==> src/rtl/imem_port_arbiter_pkg.sv <==
// rtl/imem_port_arbiter_pkg.sv - shared sizes and FSM state encoding for the instruction memory port arbiter
package imem_pkg;

    localparam int IMEM_ADDR_W = 14;
    localparam int IMEM_DEPTH  = 16384;
    localparam int IMEM_DATA_W = 32;

    typedef enum logic [1:0] {
        RUN     = 2'd0,
        DRAIN   = 2'd1,
        LOAD    = 2'd2,
        RESTART = 2'd3
    } imem_state_e;

endpackage

==> src/rtl/imem_port_arbiter_if.sv <==
// rtl/imem_port_arbiter_if.sv - fetch, loader and instruction RAM signals of the port arbiter
interface imem_port_arbiter_if
    import imem_pkg::*;
#(
    parameter int ADDR_W = IMEM_ADDR_W,
    parameter int DATA_W = IMEM_DATA_W
) ();

    logic              f_req;
    logic [ADDR_W-1:0] f_addr;
    logic              f_stall;
    logic              f_valid;
    logic [DATA_W-1:0] f_rdata;

    logic              ld_req;
    logic [ADDR_W-1:0] ld_addr;
    logic [DATA_W-1:0] ld_wdata;
    logic              ld_done;
    logic              ld_ack;
    logic              ld_err;
    logic              cpu_hold;

    logic              mem_en;
    logic              mem_we;
    logic [ADDR_W-1:0] mem_addr;
    logic [DATA_W-1:0] mem_wdata;
    logic [DATA_W-1:0] mem_rdata;

    modport slave (
        input  f_req, f_addr, ld_req, ld_addr, ld_wdata, ld_done, mem_rdata,
        output f_stall, f_valid, f_rdata, ld_ack, ld_err, cpu_hold,
        output mem_en, mem_we, mem_addr, mem_wdata
    );

    modport master (
        output f_req, f_addr, ld_req, ld_addr, ld_wdata, ld_done, mem_rdata,
        input  f_stall, f_valid, f_rdata, ld_ack, ld_err, cpu_hold,
        input  mem_en, mem_we, mem_addr, mem_wdata
    );

endinterface

==> src/rtl/imem_port_arbiter.sv <==
// rtl/imem_port_arbiter.sv - shares the instruction RAM between fetch and UART loader; IMEM_LOAD_CNT_EN adds ld_cnt
module imem_port_arbiter
    import imem_pkg::*;
#(
    parameter int ADDR_W = IMEM_ADDR_W,
    parameter int DEPTH  = IMEM_DEPTH,
    parameter int DATA_W = IMEM_DATA_W
) (
    input  logic            clk,
    input  logic            rst,
`ifdef IMEM_LOAD_CNT_EN
    output logic [ADDR_W:0] ld_cnt,
`endif
    imem_port_arbiter_if.slave bus
);

    localparam logic [1:0] S_RUN     = RUN;
    localparam logic [1:0] S_DRAIN   = DRAIN;
    localparam logic [1:0] S_LOAD    = LOAD;
    localparam logic [1:0] S_RESTART = RESTART;

    // One bit wider than the address so DEPTH itself is representable.
    localparam logic [ADDR_W:0] DEPTH_W = (ADDR_W + 1)'(DEPTH);

    logic [1:0]        state;
    logic [1:0]        state_nxt;
    logic              f_valid_q;
    logic              ld_ack_q;
    logic              ld_err_q;
    logic              ld_in_range;
    logic              fetch_go;
    logic              ld_take;
    logic              ld_write;
    logic              load_entry;
    logic              mem_en_c;
    logic              mem_we_c;
    logic              f_stall_c;
    logic [ADDR_W-1:0] mem_addr_c;
    logic [DATA_W-1:0] mem_wdata_c;

    assign ld_in_range = {1'b0, bus.ld_addr} < DEPTH_W;

    // Decide who owns the RAM port this cycle; a loader request always blocks a new fetch.
    always_comb begin
        fetch_go    = (state == S_RUN) && bus.f_req && !bus.ld_req;
        ld_take     = (state == S_LOAD) && bus.ld_req;
        ld_write    = ld_take && ld_in_range;
        mem_en_c    = fetch_go || ld_write;
        mem_we_c    = ld_write;
        f_stall_c   = (state != S_RUN) || bus.ld_req;
        mem_addr_c  = '0;
        mem_wdata_c = '0;
        if (state == S_RUN) begin
            mem_addr_c = bus.f_addr;
        end else if (state == S_LOAD) begin
            mem_addr_c  = bus.ld_addr;
            mem_wdata_c = bus.ld_wdata;
        end
    end

    // Next state: drain a read issued last cycle before handing the port to the loader.
    always_comb begin
        state_nxt = state;
        case (state)
            S_RUN:     if (bus.ld_req) state_nxt = f_valid_q ? S_DRAIN : S_LOAD;
            S_DRAIN:   state_nxt = S_LOAD;
            S_LOAD:    if (bus.ld_done) state_nxt = S_RESTART;
            S_RESTART: state_nxt = S_RUN;
            default:   state_nxt = S_RUN;
        endcase
        load_entry = (state != S_LOAD) && (state_nxt == S_LOAD);
    end

    // FSM, fetch data valid, loader acknowledge and sticky range error.
    always_ff @(posedge clk or negedge rst) begin
        if (!rst) begin
            state     <= S_RUN;
            f_valid_q <= 1'b0;
            ld_ack_q  <= 1'b0;
            ld_err_q  <= 1'b0;
        end else begin
            state     <= state_nxt;
            f_valid_q <= fetch_go;
            ld_ack_q  <= ld_take;
            if (load_entry) begin
                ld_err_q <= 1'b0;
            end else if (ld_take && !ld_in_range) begin
                ld_err_q <= 1'b1;
            end
        end
    end

`ifdef IMEM_LOAD_CNT_EN
    // Count words actually written by the most recent load, saturating at DEPTH.
    always_ff @(posedge clk or negedge rst) begin
        if (!rst) begin
            ld_cnt <= '0;
        end else if (load_entry) begin
            ld_cnt <= '0;
        end else if (ld_write && (ld_cnt != DEPTH_W)) begin
            ld_cnt <= ld_cnt + 1'b1;
        end
    end
`endif

    // RAM-side outputs are forced low while reset is held so no write can land mid-abort.
    assign bus.mem_en    = rst & mem_en_c;
    assign bus.mem_we    = rst & mem_we_c;
    assign bus.mem_addr  = rst ? mem_addr_c : '0;
    assign bus.mem_wdata = rst ? mem_wdata_c : '0;
    assign bus.f_stall   = rst & f_stall_c;
    assign bus.f_valid   = f_valid_q;
    assign bus.f_rdata   = f_valid_q ? bus.mem_rdata : '0;
    assign bus.ld_ack    = ld_ack_q;
    assign bus.ld_err    = ld_err_q;
    assign bus.cpu_hold  = (state != S_RUN);

endmodule

==> src/flat_wrapper.sv <==
// flat-port wrapper written by rule: the top's interface ports become plain ports
module imem_port_arbiter_flat import imem_pkg::*;
#(
    parameter int ADDR_W = IMEM_ADDR_W,
    parameter int DEPTH  = IMEM_DEPTH,
    parameter int DATA_W = IMEM_DATA_W
)
  (clk, rst, bus_f_req, bus_f_addr, bus_ld_req, bus_ld_addr, bus_ld_wdata, bus_ld_done, bus_mem_rdata, bus_f_stall, bus_f_valid, bus_f_rdata, bus_ld_ack, bus_ld_err, bus_cpu_hold, bus_mem_en, bus_mem_we, bus_mem_addr, bus_mem_wdata);
  imem_port_arbiter_if #(.ADDR_W(ADDR_W), .DATA_W(DATA_W)) bus_i ();
  input  logic clk;
  input  logic rst;
  input wire logic [$bits(bus_i.f_req)-1:0] bus_f_req;
  input wire logic [$bits(bus_i.f_addr)-1:0] bus_f_addr;
  input wire logic [$bits(bus_i.ld_req)-1:0] bus_ld_req;
  input wire logic [$bits(bus_i.ld_addr)-1:0] bus_ld_addr;
  input wire logic [$bits(bus_i.ld_wdata)-1:0] bus_ld_wdata;
  input wire logic [$bits(bus_i.ld_done)-1:0] bus_ld_done;
  input wire logic [$bits(bus_i.mem_rdata)-1:0] bus_mem_rdata;
  output wire logic [$bits(bus_i.f_stall)-1:0] bus_f_stall;
  output wire logic [$bits(bus_i.f_valid)-1:0] bus_f_valid;
  output wire logic [$bits(bus_i.f_rdata)-1:0] bus_f_rdata;
  output wire logic [$bits(bus_i.ld_ack)-1:0] bus_ld_ack;
  output wire logic [$bits(bus_i.ld_err)-1:0] bus_ld_err;
  output wire logic [$bits(bus_i.cpu_hold)-1:0] bus_cpu_hold;
  output wire logic [$bits(bus_i.mem_en)-1:0] bus_mem_en;
  output wire logic [$bits(bus_i.mem_we)-1:0] bus_mem_we;
  output wire logic [$bits(bus_i.mem_addr)-1:0] bus_mem_addr;
  output wire logic [$bits(bus_i.mem_wdata)-1:0] bus_mem_wdata;
  assign bus_i.f_req = bus_f_req;
  assign bus_i.f_addr = bus_f_addr;
  assign bus_i.ld_req = bus_ld_req;
  assign bus_i.ld_addr = bus_ld_addr;
  assign bus_i.ld_wdata = bus_ld_wdata;
  assign bus_i.ld_done = bus_ld_done;
  assign bus_i.mem_rdata = bus_mem_rdata;
  assign bus_f_stall = bus_i.f_stall;
  assign bus_f_valid = bus_i.f_valid;
  assign bus_f_rdata = bus_i.f_rdata;
  assign bus_ld_ack = bus_i.ld_ack;
  assign bus_ld_err = bus_i.ld_err;
  assign bus_cpu_hold = bus_i.cpu_hold;
  assign bus_mem_en = bus_i.mem_en;
  assign bus_mem_we = bus_i.mem_we;
  assign bus_mem_addr = bus_i.mem_addr;
  assign bus_mem_wdata = bus_i.mem_wdata;
  imem_port_arbiter #(.ADDR_W(ADDR_W), .DEPTH(DEPTH), .DATA_W(DATA_W)) u_core (.clk(clk), .rst(rst), .bus(bus_i));
endmodule
==> config.mk <==
export PLATFORM = ihp-sg13g2
export DESIGN_NAME = imem_port_arbiter_flat
export DESIGN_NICKNAME = d
export VERILOG_FILES = /design/src/rtl/imem_port_arbiter_pkg.sv /design/src/rtl/imem_port_arbiter_if.sv /design/src/rtl/imem_port_arbiter.sv /design/src/flat_wrapper.sv
export SDC_FILE = /design/constraint.sdc
export NUM_CORES = 1
export LEC_CHECK = 0
export BUFFER_PORTS_ARGS = -buffer_cell sg13g2_buf_2
export CAP_MARGIN = 20
export CORE_MARGIN = 22
export CORE_UTILIZATION = 28
export CTS_CLUSTER_DIAMETER = 100
export DETAILED_ROUTE_END_ITERATION = 8
export GPL_TIMING_DRIVEN = 0
export HOLD_SLACK_MARGIN = 0.15
export PLACE_DENSITY = 0.82
export SLEW_MARGIN = 20
export SYNTH_ARGS = -nofsm -noshare
export SYNTH_HDL_FRONTEND = slang
export SYNTH_SLANG_ARGS = --single-unit
export TNS_END_PERCENT = 10
==> constraint.sdc <==
create_clock -name clk -period 0.9 [get_ports clk]
set_clock_uncertainty 0.1 [all_clocks]
set_input_delay 0.045 -clock clk [delete_from_list [all_inputs] [get_ports clk]]
set_output_delay 0.045 -clock clk [all_outputs]
set_load 0.1 [all_outputs]
==> results.md, run 1 <==
* Status: aborted with a tool error
* Fail Step: 4_1_cts
* Run Error: [ERROR DPL-0033] detailed placement checks failed during check placement.
* Leading cell types by count after synthesis: 63 x and2_1, 30 x nand2_1, 18 x a21oi_1, 7 x buf_1
* Yosys reg bits at 4
* Pre-CTS WS at -651 ps
* Num CTS Buffers at 3
* Die height at approximately 120 um
* Largest area contributor in the netlist: and2_1
* Sink Count at 4
* Post-placement cell count at between 300 and 400
* DP HPWL at 7.95 mm
* Synthesis Warnings at 1
* CTS Hold Buffers Added at 3
* I/O Buffers at 180
* CTS root buffer: buf_4
* Syn_nets at between 200 and 250
* Area fraction of the dominant cell type after synthesis at around 40%
* Mean Syn Cell Area at around 10 um^2
* Top-count cell post-synth: and2_1
* Setup bufs post-CTS at 6
* Post-synth top flop: dfrbpq_1
* Max Buffers Root-to-Sink at 2
* I/O pins at 182
* Horiz. Die Dim at around 120 um
* Synth cell types at 19
* Final GP Congestion at between 0.6 and 0.7
* Syn Inst Count at between 100 and 150
* H-tree depth at 1
* Row count at 18
* Initial Utilization at between 20% and 30%
* Post-cts sizing count at 196
* Top post-synthesis cells by area: and2_1 40%, nand2_1 15%, dfrbpq_1 14%
* Post-synthesis cell area at ~1400 um^2
* Post-synthesis sequential area ratio at a little over an eighth
-- metrics by stage --
step	TNS (ps)	cell area, um^2	hold slack [ps]
detailed placement	-27850	3380	118
floorplan	-11950	1660	42.0
global placement	-9260	3290	120
-- cells by family after synthesis --
| group | Yosys count | synth area share, % |
|---|---|---|
| buffers and inverters | 17 | 13.4 |
| other | 1 | 0.504 |
| flip-flops | 4 | 13.6 |
| AO/OA/AOI/OAI | 19 | 12.0 |
| AND/OR/NAND/NOR | 102 | 60.5 |
==> inputs of run 2 (changes only) <==
--- a/config.mk
+++ b/config.mk
@@ -7,13 +7,11 @@
 export LEC_CHECK = 0
 export BUFFER_PORTS_ARGS = -buffer_cell sg13g2_buf_2
 export CAP_MARGIN = 20
-export CORE_MARGIN = 22
-export CORE_UTILIZATION = 28
-export CTS_CLUSTER_DIAMETER = 100
+export CORE_AREA = 22 22 113 116
 export DETAILED_ROUTE_END_ITERATION = 8
+export DIE_AREA = 0 0 135 138
 export GPL_TIMING_DRIVEN = 0
-export HOLD_SLACK_MARGIN = 0.15
-export PLACE_DENSITY = 0.82
+export PLACE_DENSITY_LB_ADDON = 0.15
 export SLEW_MARGIN = 20
 export SYNTH_ARGS = -nofsm -noshare
 export SYNTH_HDL_FRONTEND = slang
==> results.md, run 2 <==
* Status: finished with violations
* Failing checks: hold timing, setup timing
* Pleak at between 200 and 300 nW
* Synth cell types at 19
* Core ar. at 8230 um^2
* Power, Total at approximately 5 mW
* Leading cell types by count after synthesis: 63 x and2_1, 30 x nand2_1, 18 x a21oi_1, 7 x buf_1
* Initial antenna violation count at 0
* Post-synthesis cell area at 1440 um^2
* P_sw at ~2.7 mW
* Worst-Skew Late Latency at ~160 ps
* Internal Dissipation at 2.24 mW
* Worst-path cell chain: nand2b_1 -> buf_4 -> buf_16 -> nor2_2 -> buf_8 -> buf_8 -> buf_8 -> and2_2 -> buf_8
* Fillers at 425
* Cell Pwr Density at about 1000 nW/um^2
* Commonest non-fill, non-tap cell in the layout: buf_2
* Critical Path AT at 1100 ps
* Worst hold slack at -18.1 ps
* Area fraction of the dominant cell type after synthesis at around two fifths
* Worst Max-Slew Pin Slew at approximately 220 ps
* Largest reg by FF count: u_core.state
* Min-Delay Startpoint: bus_f_req
* Drt pass-1 iters at 4
* Register area at ~200 um^2
* All-Layer GR Usage at around 7.4%
* Largest register FFs at 2
* Most common cell on crit path: buf_8
* RSZ-0062 raised after global routing: yes
* Clk pwr share at 3.8%
* Worst hold path class: in -> reg
* Row count at 24
* Largest net degree at the start of global routing at 9
* Total number of vias at between 1500 and 2000
* Multi-input logic area at 1200 um^2
* CTS root buffer: buf_4
* Residual DRC count at 0
* Crit share post-route at 138%
* Worst r2r src: u_core.state[1]
* H-tree depth at 1
* Net Sw Frac at between 50% and 60%
* CP max FO at 8
* CTS Hold Buffers Added at 1
* Initial Utilization at roughly 17%
* Post-DR vias/cell at approximately 4.6
* Yosys reg bits at 4
* Wire per inst at approximately 31 um
* Crit-path max cell delay at roughly 180 ps
* Reg power frac at about 7%
* Top-count cell post-synth: and2_1
* Most frequent cells in the layout: 102 x buf_2, 91 x buf_8, 38 x and2_2
* Post-synthesis sequential area ratio at a little over an eighth
* Synthesis Warnings at 1
* CP startpoint kind: flip-flop
* Final hold vios at 1
* First-pass GRT wire length at 14.5 mm
* Tap cells at 0
* Critical path type: reg -> out
* DP HPWL at about 8.4 mm
* Vias in the first global route at roughly 1600
* Post-synth top flop: dfrbpq_1
* Area Growth Syn to Fin at 243%
* Worst Hold Path Cells at 3
* Achievable Freq at 805 MHz
* FF-to-FF setup slack at ~90 ps
* Proportion of layout cells with a drive suffix above 1 at between 70% and 80%
* Horiz. Die Dim at ~140 um
* Final GP Congestion at 0.635
* Non-Filler Instances at between 300 and 400
* Hold EP: u_core.bus.f_valid
* Max_cap viols at 0
* Syn Inst Count at 143
* Remaining antenna violation count at 0
* Num CTS Buffers at 3
* I/O Buffers at 180
* Max Buffers Root-to-Sink at 2
* R2R depth at 5
* Initial DRC Count at 66
* Worst Setup End Kind: output pin
* Gate power share at around nine tenths
* Post-placement cell count at 335
* Crit path required time at about 750 ps
* Mean Syn Cell Area at 10.1 um^2
* Top post-synthesis cells by area: and2_1 40%, nand2_1 15%, dfrbpq_1 14%
* Total gr overflow at 0
* Max-fanout violation count at 0
* Design Area, Final at roughly 4900 um^2
* Reg-to-Reg End: u_core.bus.f_valid
* Slowest CP cell: dfrbpq_2
* Register clock-pin slew on the reported worst setup and hold paths at around 30 ps
* CTS tree: done
* Die area at ~19000 um^2
* Worst vdd ir at about 9.6 mV
* Final min period at roughly 1200 ps
* Nets at between 400 and 500
* Placed cell area at between 3000 and 4000 um^2
* Total wire length at about 11 mm
* Largest area contributor in the netlist: and2_1
* Diode count at 0
* Max_slew headroom at roughly nine tenths
* Slew Limit Fails at 0
* I/O pins at 182
* Die height at 138 um
* Final setup viols at 73
* Syn_nets at 240
* Setup ws final at -343 ps
* Sink Count at 4
run 2: how the worst max path moves through the flow:
stage | start | cells after the start | endpoint | slack (ps)
2_1_floorplan | u_core.state[1] | 4 | bus_mem_addr[13] | -250
3_3_place_gp | u_core.state[0] | 5 | bus_mem_we | -270
3_5_place_dp | u_core.state[1] | 9 | bus_mem_wdata[27] | -660
4_1_cts | u_core.state[0] | 9 | bus_mem_wdata[8] | -350
5_1_grt | u_core.state[0] | 9 | bus_mem_wdata[9] | -410
6_report | u_core.state[0] | 9 | bus_mem_wdata[13] | -340
run 2: cell type report:
cell class / count / area share [%]
timing repair buffer: 196 / 64.9
multi-input combinational: 121 / 24.2
buffer: 12 / 4.89
sequential: 4 / 4.08
clock buffer: 4 / 1.03
inverter: 4 / 0.735
tie: 1 / 0.147
run 2: logic make-up after synthesis:
family	share of synthesized area (%)
and+or+nand+nor	60.5
AOI/OAI and AO/OA	12.0
DFF	13.6
other	0.504
buffers and inverters	13.4
run 2: power by group through the flow:
| stage | Clock, mW | Sequential, mW | Combinational [mW] |
|---|---|---|---|
| after global placement | 0 | 0.336 | 3.19 |
| after floorplan | 0 | 0.400 | 2.45 |
| final | 0.190 | 0.341 | 4.41 |
| after detailed placement | 0 | 0.336 | 3.24 |
| after CTS | 0.194 | 0.341 | 4.30 |
| after global routing | 0.203 | 0.345 | 4.56 |
run 2: worst max-delay path, delay by kind of cell (launching register included):
kind          cells  cell delay, ps
simple gates      3             250
flops             1             180
buf+inv           6             510
run 2: through the flow:
| stage | hold slack (ps) | util, % | setup WS, ps | setup TNS (ps) |
|---|---|---|---|---|
| finish | -18.1 | 60.0 | -343 | -14670 |
| global route | -13.1 | 60.0 | -407 | -18570 |
| CTS | -16.6 | 58.6 | -349 | -15190 |
| detailed placement | 122 | 41.1 | -658 | -28380 |
| global placement | 122 | 40.0 | -267 | -10120 |
| floorplan | 42.0 | - | -250 | -11950 |
run 2: per-layer routing:
layer / wire length (um) / GRT usage (%) / up-vias
Metal3: 4540 / 10.5 / 13
Metal4: 58 / 0 / 0
Metal1: - / - / 839
Metal5: 0 / 0 / -
Metal2: 6120 / 20.4 / 711
run 2: what timing repair did:
item,in CTS,in global routing
setup buffers,3,0
pin swaps,32,4
gates cloned,0,0
resized for setup,197,18
endpoints found under the hold margin,2,1
setup endpoints to repair,82,78
(Power assumes the default switching activity.)
==> inputs of run 3 (changes only) <==
==> constraint.sdc (replaced) <==
create_clock -name clk -period 1.2 [get_ports clk]
set_clock_uncertainty 0.1 [all_clocks]
set_input_delay 0.06 -clock clk [delete_from_list [all_inputs] [get_ports clk]]
set_output_delay 0.06 -clock clk [all_outputs]
set_load 0.1 [all_outputs]
==> results.md, run 3 (synthesis gave the netlist of run 2 again) <==
* Register area at between 200 and 250 um^2
* Reg-to-Reg End: u_core.state[1]
* Max_slew headroom at around nine tenths
* Final min period at between 1000 and 1500 ps
* R2R depth at 5
* Tap cells at 0
* Non-Filler Instances at 351
* I/O Buffers at 180
* Pre-CTS WS at -384 ps
* Crit-path max cell delay at around 190 ps
* Worst vdd ir at about 6.7 mV
* FF-to-FF setup slack at about 400 ps
* DP HPWL at 8.43 mm
* Drt pass-1 iters at 5
* Setup ws final at -4.27 ps
* Max Buffers Root-to-Sink at 2
* Total gr overflow at 0
* Most frequent cells in the layout: 124 x buf_2, 53 x and2_1, 41 x buf_8
* Final GP Congestion at ~0.62
* Die height at ~140 um
* Total number of vias at 1593
* Worst-Skew Late Latency at 160 ps
* Failing checks: setup timing
* First-pass GRT wire length at approximately 14 mm
* Initial Utilization at between 10% and 20%
* CP max FO at 8
* Final setup viols at 3
* Initial DRC Count at 84
* Setup TNS at -5.00 ps
* Critical path type: reg -> out
* Achievable Freq at about 830 MHz
* CP Launch Point: u_core.state[1]
* Worst Setup End Kind: output pin
* Pleak at 301 nW
* Die area at about 19000 um^2
* CTS root buffer: buf_4
* Worst Max-Slew Pin Slew at 226 ps
* Num CTS Buffers at 3
* Row count at 24
* Post-placement cell count at between 300 and 400
* H-tree depth at 1
* I/O pins at approximately 180
* CP startpoint kind: flip-flop
* Register clock-pin slew on the reported worst setup and hold paths at approximately 30 ps
* Sink Count at 4
* Design Area, Final at around 4400 um^2
* Power, Total at 3.59 mW
* Slew Limit Fails at 0
* Nets at around 450
* Commonest non-fill, non-tap cell in the layout: buf_2
* Max-fanout violation count at 0
* Worst hold path class: in -> async
* Core ar. at a little over 8000 um^2
* Critical Path AT at around 1000 ps
* Status: finished with violations
* Largest register FFs at 2
* Final hold vios at 0
* Remaining antenna violation count at 0
* Area Growth Syn to Fin at 207%
* Wire per inst at slightly above 30 um
* Cell Pwr Density at 813 nW/um^2
* Worst r2r src: u_core.state[1]
* Vias in the first global route at roughly 1600
* Fillers at between 400 and 500
* Max_cap viols at 0
* Post-DR vias/cell at roughly 4.5
* RSZ-0062 raised after global routing: yes
* Post-layout util at 53.7%
* Placed cell area at around 3200 um^2
* Worst-path cell chain: buf_8 -> inv_8 -> buf_16 -> nor2_2 -> buf_8 -> buf_16 -> buf_16 -> and2_1 -> buf_8
* Initial antenna violation count at 0
* CTS tree: done
* Largest net degree at the start of global routing at 9
* Multi-input logic area at approximately 1100 um^2
* Proportion of layout cells with a drive suffix above 1 at about 64%
* Largest reg by FF count: u_core.state
* Residual DRC count at 0
* Total wire length at 10.6 mm
* Diode count at 0
* Horiz. Die Dim at 135 um
* Slowest CP cell: dfrbpq_2
* All-Layer GR Usage at 7.27%
* Worst hold slack at 18.4 ps
* Crit path required time at 1040 ps
* Crit share post-route at 100%
==> run 3: changes by cell type in the layout (fill, tap and decap cells not counted), sizes merged <==
cell	change
buf	+8
dlygate4sd3	+1
==> run 3: critical path: cells and delay by family, from the launching register on <==
family / cells / cell delay [ps]
buffers and inverters: 7 / 510
AND/OR/NAND/NOR: 2 / 160
flip-flops: 1 / 190
==> run 3: area by class of cell <==
class / count / share of cell area, %
inverters: 4 / 0.781
repair buffers: 205 / 63.9
flip-flops and latches: 4 / 4.56
plain buffers: 12 / 4.31
clock buffers: 4 / 1.15
tie cells: 1 / 0.164
multi-input cells: 121 / 25.1
==> run 3: per-layer routing <==
metal	up-vias	global-route usage [%]	part of all wire (%)	routed length (um)
Metal3	14	10.3	41	4370
Metal5	-	0	0	0
Metal2	725	19.8	58	6120
Metal4	0	0	0.88	93
Metal1	854	-	-	-
==> run 3: repair_timing <==
item                       CTS  global route
hold buffers                 2             0
pin swaps                   25             4
hold endpoints to repair     2             0
setup endpoints to repair   73            69
resized for setup          134            25
setup buffers                4             8
==> run 3: where the power goes <==
part           switching, mW  internal, mW
combinational           1.96          1.24
sequential            0.0116         0.238
clock                 0.0414         0.100
==> run 3: how the worst max path moves through the flow <==
stage	end	slack (ps)	cells past startpoint
after floorplan	bus_mem_addr[10]	-110	4
after global placement	bus_mem_wdata[13]	40	6
after detailed placement	bus_mem_wdata[4]	-380	9
after CTS	bus_mem_wdata[6]	-60	9
after global routing	bus_mem_wdata[25]	-60	9
final	bus_mem_wdata[11]	-4	9
==> inputs of run 4 (changes only) <==
--- a/config.mk
+++ b/config.mk
@@ -5,6 +5,7 @@
 export SDC_FILE = /design/constraint.sdc
 export NUM_CORES = 1
 export LEC_CHECK = 0
+export ABC_AREA = 1
 export BUFFER_PORTS_ARGS = -buffer_cell sg13g2_buf_2
 export CAP_MARGIN = 20
 export CORE_AREA = 22 22 113 116
==> results.md, run 4 <==
* Critical path type: reg -> out
* Largest area contributor in the netlist: nand2_1
* Yosys reg bits at 4
* Status: completed
* Pleak at 294 nW
* Top post-synthesis cells by area: nand2_1 34%, nor2b_2 23%, inv_1 12%
* Die height at 138 um
* CTS tree: done
* First-pass GRT wire length at 12.6 mm
* Tap cells at 0
* Horiz. Die Dim at 135 um
* Total wire length at 9.82 mm
* Worst hold path class: in -> async
* Num CTS Buffers at 3
* Core ar. at 8230 um^2
* Initial DRC Count at 86
* CP max FO at 8
* Diode count at 0
* Achievable Freq at 864 MHz
* Worst vdd ir at ~9.3 mV
* Synth cell types at 17
* Residual DRC count at 0
* Syn Inst Count at 177
* I/O Buffers at 180
* Power, Total at around 3.4 mW
* Commonest non-fill, non-tap cell in the layout: buf_2
* Max Buffers Root-to-Sink at 2
* Syn_nets at around 270
* Leading cell types by count after synthesis: 78 x nand2_1, 37 x inv_1, 30 x nor2b_2, 5 x buf_1, 5 x buf_8
* Worst Setup End Kind: output pin
* Max_cap viols at 0
* Max_slew headroom at between 90% and 100%
* Post-DR vias/cell at a little over 4
* Synthesis Warnings at 1
* Fillers at between 400 and 500
* Crit path required time at about 1000 ps
* R2R depth at 4
* DP HPWL at roughly 8.0 mm
* Gate power share at around 90%
* Die area at roughly 19000 um^2
* Register clock-pin slew on the reported worst setup and hold paths at about 30 ps
* Final min period at approximately 1200 ps
* Initial Utilization at between 20% and 30%
* Net Sw Frac at 59.2%
* Final GP Congestion at approximately 0.63
* Design Area, Final at 4410 um^2
* Mean Syn Cell Area at around 9.4 um^2
* Placed cell area at ~3400 um^2
* Worst-Skew Late Latency at around 160 ps
* CTS root buffer: buf_4
* Area Growth Syn to Fin at 165%
* Slew Limit Fails at 0
* Area fraction of the dominant cell type after synthesis at 33.9%
* Internal Dissipation at about 1.4 mW
* Sink Count at 4
* Top-count cell post-synth: nand2_1
* Max-fanout violation count at 0
* Post-synthesis sequential area ratio at 11.8%
* Row count at 24
* Largest net degree at the start of global routing at 9
* Most frequent cells in the layout: 112 x buf_2, 71 x nand2_1, 42 x buf_4
* All-Layer GR Usage at under 10%
* Crit share post-route at ~96%
* Proportion of layout cells with a drive suffix above 1 at 73.1%
* Post-synth top flop: dfrbpq_1
* Cell Pwr Density at 781 nW/um^2
* CP startpoint kind: flip-flop
* Critical Path AT at 1000 ps
* Clk pwr share at roughly 4.0%
* Remaining antenna violation count at 0
* P_sw at between 2 and 2.5 mW
* Total gr overflow at 0
* Wire per inst at about 26 um
* RSZ-0062 raised after global routing: yes
* Largest register FFs at 2
* Initial antenna violation count at 0
* Largest reg by FF count: u_core.state
* Final setup viols at 0
* Nets at roughly 470
* Drt pass-1 iters at 4
* Vias in the first global route at between 1500 and 2000
* I/O pins at approximately 180
* H-tree depth at 1
* Post-synthesis cell area at about 1700 um^2
* Reg power frac at between 7 and 8%
* Final hold vios at 0
* Total number of vias at approximately 1600
* Worst Max-Slew Pin Slew at around 230 ps
-- run 4: changes by cell type after synthesis, moves of 2 or more --
cell and delta:
a21oi_1 -17, and2_1 -63, buf_1 -2, inv_1 +34, inv_4 +2, nand2_1 +48
nor2_2 +2, nor2b_1 +4, nor2b_2 +30
-- run 4: logic make-up (layout without fill, tap and decap cells) --
kind of cell,count (synthesis),after routing,synth area share [%]
AOI/OAI and AO/OA,2,2,1.09
buffers and inverters,50,248,23.1
DFF,4,4,11.8
other,1,1,0.435
and+or+nand+nor,120,120,63.7
-- run 4: what timing repair did --
item,4_1_cts,5_1_grt
setup buffers,3,1
setup endpoints to repair,68,72
resized for setup,108,27
pin swaps,2,3
hold buffers,3,0
hold endpoints to repair,3,0
-- run 4: worst paths after layout --
check | startpoint | endpoint | slack [ps]
setup / recovery | u_core.state[0] | bus_mem_wdata[21] | 40
hold / removal | rst | u_core.state[0] | 20
setup reg to reg | u_core.state[1] | u_core.state[1] | 460
hold reg to reg | u_core.state[1] | u_core.bus.ld_ack | 210
max in group asynchronous | rst | u_core.bus.f_valid | 960
min in group clk | u_core.state[1] | u_core.bus.ld_ack | 210
-- run 4: routing by layer --
| metal | vias to the layer above | track usage (%) | wire [um] |
|---|---|---|---|
| Metal5 | - | 0 | 0 |
| Metal4 | 0 | 0 | 18 |
| Metal3 | 4 | 10.7 | 4490 |
| Metal2 | 668 | 15.9 | 5310 |
| Metal1 | 885 | - | - |
-- run 4: stage by stage --
step	setup slack, ps	cells	hold WS, ps	setup TNS, ps	util [%]
floorplan	-85.8	177	50.1	-929	-
global placement	89.5	357	130	0	40.8
detailed placement	-127	365	127	-3540	41.5
finish	42.2	375	19.8	0	53.6
CTS	-1.49	375	18.3	-1.49	51.3
global route	-40.3	375	20.1	-458	53.6
-- run 4: critical path: stages, from the launching register on --
cell	delay [ps]
dfrbpq_2	200
inv_4	30
nand2_2	50
nor2_2	120
inv_4	70
buf_8	90
buf_16	80
nor2b_2	70
buf_8	120
-- run 4: power by group through the flow --
stage / sequential (mW) / combinational [mW] / clock, mW
after floorplan: 0.304 / 1.85 / 0
after global placement: 0.259 / 2.40 / 0
after detailed placement: 0.260 / 2.43 / 0
after CTS: 0.264 / 2.87 / 0.143
after global routing: 0.270 / 3.13 / 0.151
final: 0.265 / 3.04 / 0.139
-- run 4: area by class of cell --
class | instances | area, um^2 | area share [%]
repair buffers | 195 | 2610 | 59.3
multi-input cells | 122 | 1100 | 25.1
inverters | 40 | 285 | 6.46
flip-flops and latches | 4 | 201 | 4.57
plain buffers | 9 | 147 | 3.33
clock buffers | 4 | 50.8 | 1.15
tie cells | 1 | 7.26 | 0.165
